### src/rtl/ir_queue.sv
// Instruction queue between fetch and decode: DEPTH-entry circular buffer of
// {word, pc}; head entry and its LC-3b register fields are presented to decode.
module ir_queue #(
   parameter int WIDTH    = 16,
   parameter int PC_WIDTH = 16,
   parameter int DEPTH    = 4,
   parameter int CW       = $clog2(DEPTH + 1)
) (
   input  logic                clk,
   input  logic                reset,
   input  logic                flush,
   input  logic                in_valid,
   input  logic [WIDTH-1:0]    in,
   input  logic [PC_WIDTH-1:0] in_pc,
   output logic                in_ready,
   output logic                out_valid,
   input  logic                out_ready,
   output logic [WIDTH-1:0]    instruction,
   output logic [PC_WIDTH-1:0] pc,
   output logic [2:0]          dest,
   output logic [2:0]          src1,
   output logic [2:0]          src2,
   output logic [CW-1:0]       count
);

   localparam int AW = $clog2(DEPTH);

   logic [WIDTH-1:0]    word_mem_q [DEPTH];
   logic [PC_WIDTH-1:0] pc_mem_q   [DEPTH];

   logic [AW-1:0] wr_ptr_q, wr_ptr_d;
   logic [AW-1:0] rd_ptr_q, rd_ptr_d;
   logic [CW-1:0] count_q,  count_d;

   logic push, pop;

   // Handshakes depend only on the registered occupancy.
   assign in_ready  = (count_q != CW'(DEPTH));
   assign out_valid = (count_q != '0);
   assign push      = in_valid && in_ready;
   assign pop       = out_valid && out_ready;

   always_comb begin
      wr_ptr_d = wr_ptr_q;
      rd_ptr_d = rd_ptr_q;
      count_d  = count_q;
      if (push) wr_ptr_d = wr_ptr_q + AW'(1);
      if (pop)  rd_ptr_d = rd_ptr_q + AW'(1);
      case ({push, pop})
         2'b10:   count_d = count_q + CW'(1);
         2'b01:   count_d = count_q - CW'(1);
         default: count_d = count_q;
      endcase
   end

   always_ff @(posedge clk) begin
      if (reset || flush) begin
         wr_ptr_q <= '0;
         rd_ptr_q <= '0;
         count_q  <= '0;
      end else begin
         wr_ptr_q <= wr_ptr_d;
         rd_ptr_q <= rd_ptr_d;
         count_q  <= count_d;
      end
   end

   // Entry storage carries no reset; slots are only read while counted valid.
   always_ff @(posedge clk) begin
      if (push && !reset && !flush) begin
         word_mem_q[wr_ptr_q] <= in;
         pc_mem_q[wr_ptr_q]   <= in_pc;
      end
   end

   assign instruction = out_valid ? word_mem_q[rd_ptr_q] : '0;
   assign pc          = out_valid ? pc_mem_q[rd_ptr_q]   : '0;
   assign dest        = instruction[11:9];
   assign src1        = instruction[8:6];
   assign src2        = instruction[2:0];
   assign count       = count_q;

endmodule

### config.mk
export PLATFORM = asap7
export DESIGN_NAME = ir_queue
export DESIGN_NICKNAME = d
export VERILOG_FILES = /design/src/rtl/ir_queue.sv
export SDC_FILE = /design/constraint.sdc
export NUM_CORES = 1
export LEC_CHECK = 0
export BUFFER_PORTS_ARGS = -buffer_cell BUFx4_ASAP7_75t_R
export CAP_MARGIN = 0
export CORE_MARGIN = 3
export CORE_UTILIZATION = 30
export CORNER = TC
export CTS_CLUSTER_DIAMETER = 50
export DETAILED_ROUTE_END_ITERATION = 6
export HOLD_SLACK_MARGIN = 2.0
export PLACE_DENSITY = 0.54
export SYNTH_ARGS = -nofsm -noshare
export SYNTH_HDL_FRONTEND = slang
export SYNTH_SLANG_ARGS = --single-unit
### constraint.sdc
# times in ps, capacitances in fF
create_clock -name clk -period 420 [get_ports clk]
set_clock_uncertainty 5 [all_clocks]
set_input_delay 63 -clock clk [delete_from_list [all_inputs] [get_ports clk]]
set_output_delay 63 -clock clk [all_outputs]
set_load 0.5 [all_outputs]
Word-level counts from Yosys, hierarchy flattened. Memories as Yosys holds them, arrays and structs flattened. A register that Yosys moved wholly into a read port is not among the register bits. Index checks and enable logic that the tools add are counted.

Reductions and logical operators: 9. Shifts and indexed selects: 0. Multiplexer cells: 9. Multipliers: 0. Order comparisons: 0. Divide/modulo/power cells: 0. Add/subtract/negate cells: 4. Bitwise operators: 0. Equality and inequality tests: 3.

Operators by type and width (count): 16-bit two-way mux (2); 2-bit two-way mux (4); 3-bit case mux with 2 select lines (1); 2-bit by 1-bit adder with 2-bit output, second input constant (2); 1-bit logical AND (4); 3-bit by 1-bit adder with 3-bit output, second input constant (1); 3-bit inequality test, second input constant (1); 3-bit nonzero test (1); 3-bit by 1-bit subtractor with 3-bit output, second input constant (1); 2-bit by 1-bit equality test with 1-bit output, second input constant (1); 2-bit equality test, second input constant (1); 1-bit zero test (2); 1-bit two-way mux (2); 2-bit nonzero test (1); 1-bit logical OR (1).

Memory bits (writable): 128. Output and inout port bits: 46. ROM bits: 0. Register bits after elaboration: 7. Logic and storage cells: 30. Input bits: 37. Bits in latches: 0. Memories kept: 2.

Memories: pc_mem_q (depth 4, width 16, read ports 1, clocked after Yosys merged registers in 1, write ports 1, RTL line 29) `logic [PC_WIDTH-1:0] pc_mem_q [DEPTH];`; word_mem_q (depth 4, width 16, read ports 1, clocked after Yosys merged registers in 1, write ports 1, RTL line 28) `logic [WIDTH-1:0] word_mem_q [DEPTH];`.

Logic depth before layout (Yosys ltp).
Word-level depth: 6. Gate-level depth with buffers: 7. Mapped depth without buffers: 4.

Least setup slack after synthesis. OpenSTA, ideal clock, no wires.

Path kind: reg-to-output. Start point: register (tool-made name). End point: output port instruction[10]. Path slack: 141.4 ps. Path buffers: 3. Arrival: 210.6 ps. Data required time: 352.0 ps. Cell stages (with the launch flop): 7. Cells stage by stage: DFFHQNx1 BUFx2 BUFx2 NAND2x1 OA211x2 OA21x2 BUFx2.

RTL lines: to (decl) (RTL line 18) `output logic [WIDTH-1:0] instruction,`.

==> impl_metrics.ini <==
[yosys]
ys_top_cells_by_count = OA21x2, DFFHQNx1, INVx1
synth_xor_area_frac = 0.00162
yosysSeqAreaShare = 0.403
synthSimpleGateAreaFrac = 0.207
synthArstFlopShare = 0
synth_comb_area_leader = compound AO/OA/AOI/OAI gates
synth_top_area_frac = 0.403
synth_cells = 815
yosysTopAreaCell = DFFHQNx1
netlist_area_um2 = 99.2
synth_compound_area_frac = 0.257
ys.flop_type = DFFHQNx1
synth.most_common_cell = OA21x2
synth_cell_types = 31
yosysWarnings = 1
ys_ff_latch = 137
synthesis.nets = 852
yosys-top-cells-area = DFFHQNx1, OA21x2, OA211x2, OR4x1, NAND2x1
synthAdderAreaFrac = 0
syn_area_per_cell_um2 = 0.122

[min_path]
hp-class = in -> reg
holdPathEnd = count[0]
worstHoldStart = reset
whs_path_depth = 4

[layout]
drive_gt1_frac = 0.437
num_antenna_cells = 0
area_growth_pct = 13.5
nNetsFinal = 884
fin_cells = 992

[clock_network]
tritoncts.num_buffers = 17
clockRootBuffer = BUFx4
cts_buffer_depth = 2
cts.sinks = 137
clock_latency_ps = 84
cts_tree = built
clkTransAtPathRegs_ps = 17
htree_levels = 4
postCtsSetupBuffers = 0

[critical_path]
r2r_cells = 5
required_ps = 352
cp_data_arrival_time_ps = 330
worstPathMaxFanout = 128
cp-end-kind = primary output
r2r_setup_slack_ps = 94
r2r-start = count[2]
start_kind = flip-flop
slowest_stage = DFFHQNx3
r2r-end = pc_mem_q[3][0]
cpPeakStageDelay_ps = 72
setup.worst_path.class = reg -> out
path_cells = BUFx12f, OA211x2, OA21x2, BUFx4

[power_and_ir_drop]
power_leakage_nw = 110
irDropWorstVdd_uv = 3120
power.density_mw_per_mm2 = 10500

[global_route]
grt_use_m4 = 0.0222
grt_first_pass_wirelength_um = 3600
grt_use_m2 = 0.115
grt.total_usage = 0.0490
m3_usage = 0.0851
grt_max_degree = 129
grt_remaining_overflow = 0
grt_busiest_layer = M2
grt_pass1_vias = 6277

[routing]
firstDrtPassIters = 4
drcViolationCount = 0
drtIter0Drc = 115
routed_wl_um = 2400
avgRoutedWirePerCell_um = 2.42
via_count = 6986
via_per_inst = 7.04
antenna_left = 0

[timing]
period_needed_ps = 398
fin_crit_sh = 0.947
relSlewSlack = 0.327
rsz0062_at_grt = no
tightest_slew_ps = 215
slew_violations = 0
report.final.setup_viol = 0
setup-tns-final_ps = 0
fmax_mhz = 2510
hold_viol_final = 0

[placed_design]
dp_hpwl_um = 1430
dp_cells = 957
portBuffers = 82
place_congestion = 0.514

[die]
die_h_um = 24.2
pin_count = 83
die-width_um = 24.2
core_area_um2 = 323
start_util = 0.307
fp.dieArea_um2 = 585
std_cell_rows = 66

[flow_run]
drv_cap = 0

[run_status]
status = finished clean
==> layout by cell type, fill, tap and decap left out, types with 4 or more instances in the layout <==
master / Yosys / final
BUFx4: 0 / 84
OR3x1: 69 / 69
DFFHQNx1: 137 / 133
OR4x1: 65 / 65
INVx1: 134 / 133
NAND2x1: 69 / 69
BUFx24: 0 / 4
BUFx6f: 6 / 4
INVx3: 1 / 4
OA211x2: 66 / 66
BUFx10: 0 / 17
BUFx2: 70 / 4
OA21x2: 162 / 162
AND3x1: 4 / 4
INVx6: 1 / 4
BUFx3: 6 / 6
==> cell families (layout without fill, tap and decap cells) <==
kind of cell    Yosys count  count (layout)
compound gates          237             237
xor+xnor                  1               1
buf+inv                 221             266
flops                   137             137
simple gates            219             219
==> power by group <==
group	switching, mW	internal, mW	leakage, nW
logic	0.0785	0.124	69.9
clock network	0.173	0.288	9.35
registers	0.0352	0.484	31.1
==> critical path: cells and delay by family (launching register included) <==
family                 cells  cell delay, ps
buffers and inverters      2              74
DFF                        1              72
AOI/OAI and AO/OA          2              81
==> what timing repair did <==
| item | CTS | global route |
|---|---|---|
| gates resized for setup | 0 | 5 |
| endpoints found under the setup margin | 0 | 41 |
| hold endpoints to repair | 1 | 1 |
| hold buffers | 2 | 1 |
==> cell type report <==
| class | instances | area, µm² |
|---|---|---|
| fill | 1555 | 211 |
| multi-input combinational | 457 | 46.2 |
| sequential | 137 | 40.0 |
| timing repair buffer | 97 | 10.1 |
| inverter | 137 | 6.21 |
| clock buffer | 24 | 5.51 |
| tap | 132 | 3.85 |
| clock inverter | 8 | 0.773 |
==> routing by layer <==
| metal | vias to the layer above | wire length (µm) |
|---|---|---|
| M4 | 58 | 211 |
| M2 | 3830 | 1050 |
| M7 | - | 0 |
| M5 | 0 | 107 |
| M1 | 2816 | - |
| M3 | 282 | 1030 |
| M6 | 0 | 0 |
==> registers in the layout, summed over array words and instances (netlist names), named ones only <==
register	flops
count	3
pc_mem_q	64
rd_ptr_q	2
word_mem_q	64
wr_ptr_q	2
==> through the flow <==
stage	setup WS [ps]	power [mW]	area, µm²	hold slack, ps	util
finish	22.4	1.18	113	21.0	0.348
global route	7.60	1.21	113	14.4	0.348
CTS	2.80	1.19	112	5.58	0.348
detailed placement	96.8	0.734	106	62.1	0.328
global placement	98.3	0.734	106	62.1	0.328
floorplan	141	0.697	99.2	53.7	-
==> worst max-delay path by stage <==
stage,from,end,cells after the start
2_1_floorplan,flip-flop,instruction[10],6
3_3_place_gp,flip-flop,src2[0],5
3_5_place_dp,flip-flop,src2[0],5
4_1_cts,count[0],src2[0],4
5_1_grt,count[1],src2[0],4
6_report,flip-flop,dest[2],4
Power figures use the tool's default switching activity.
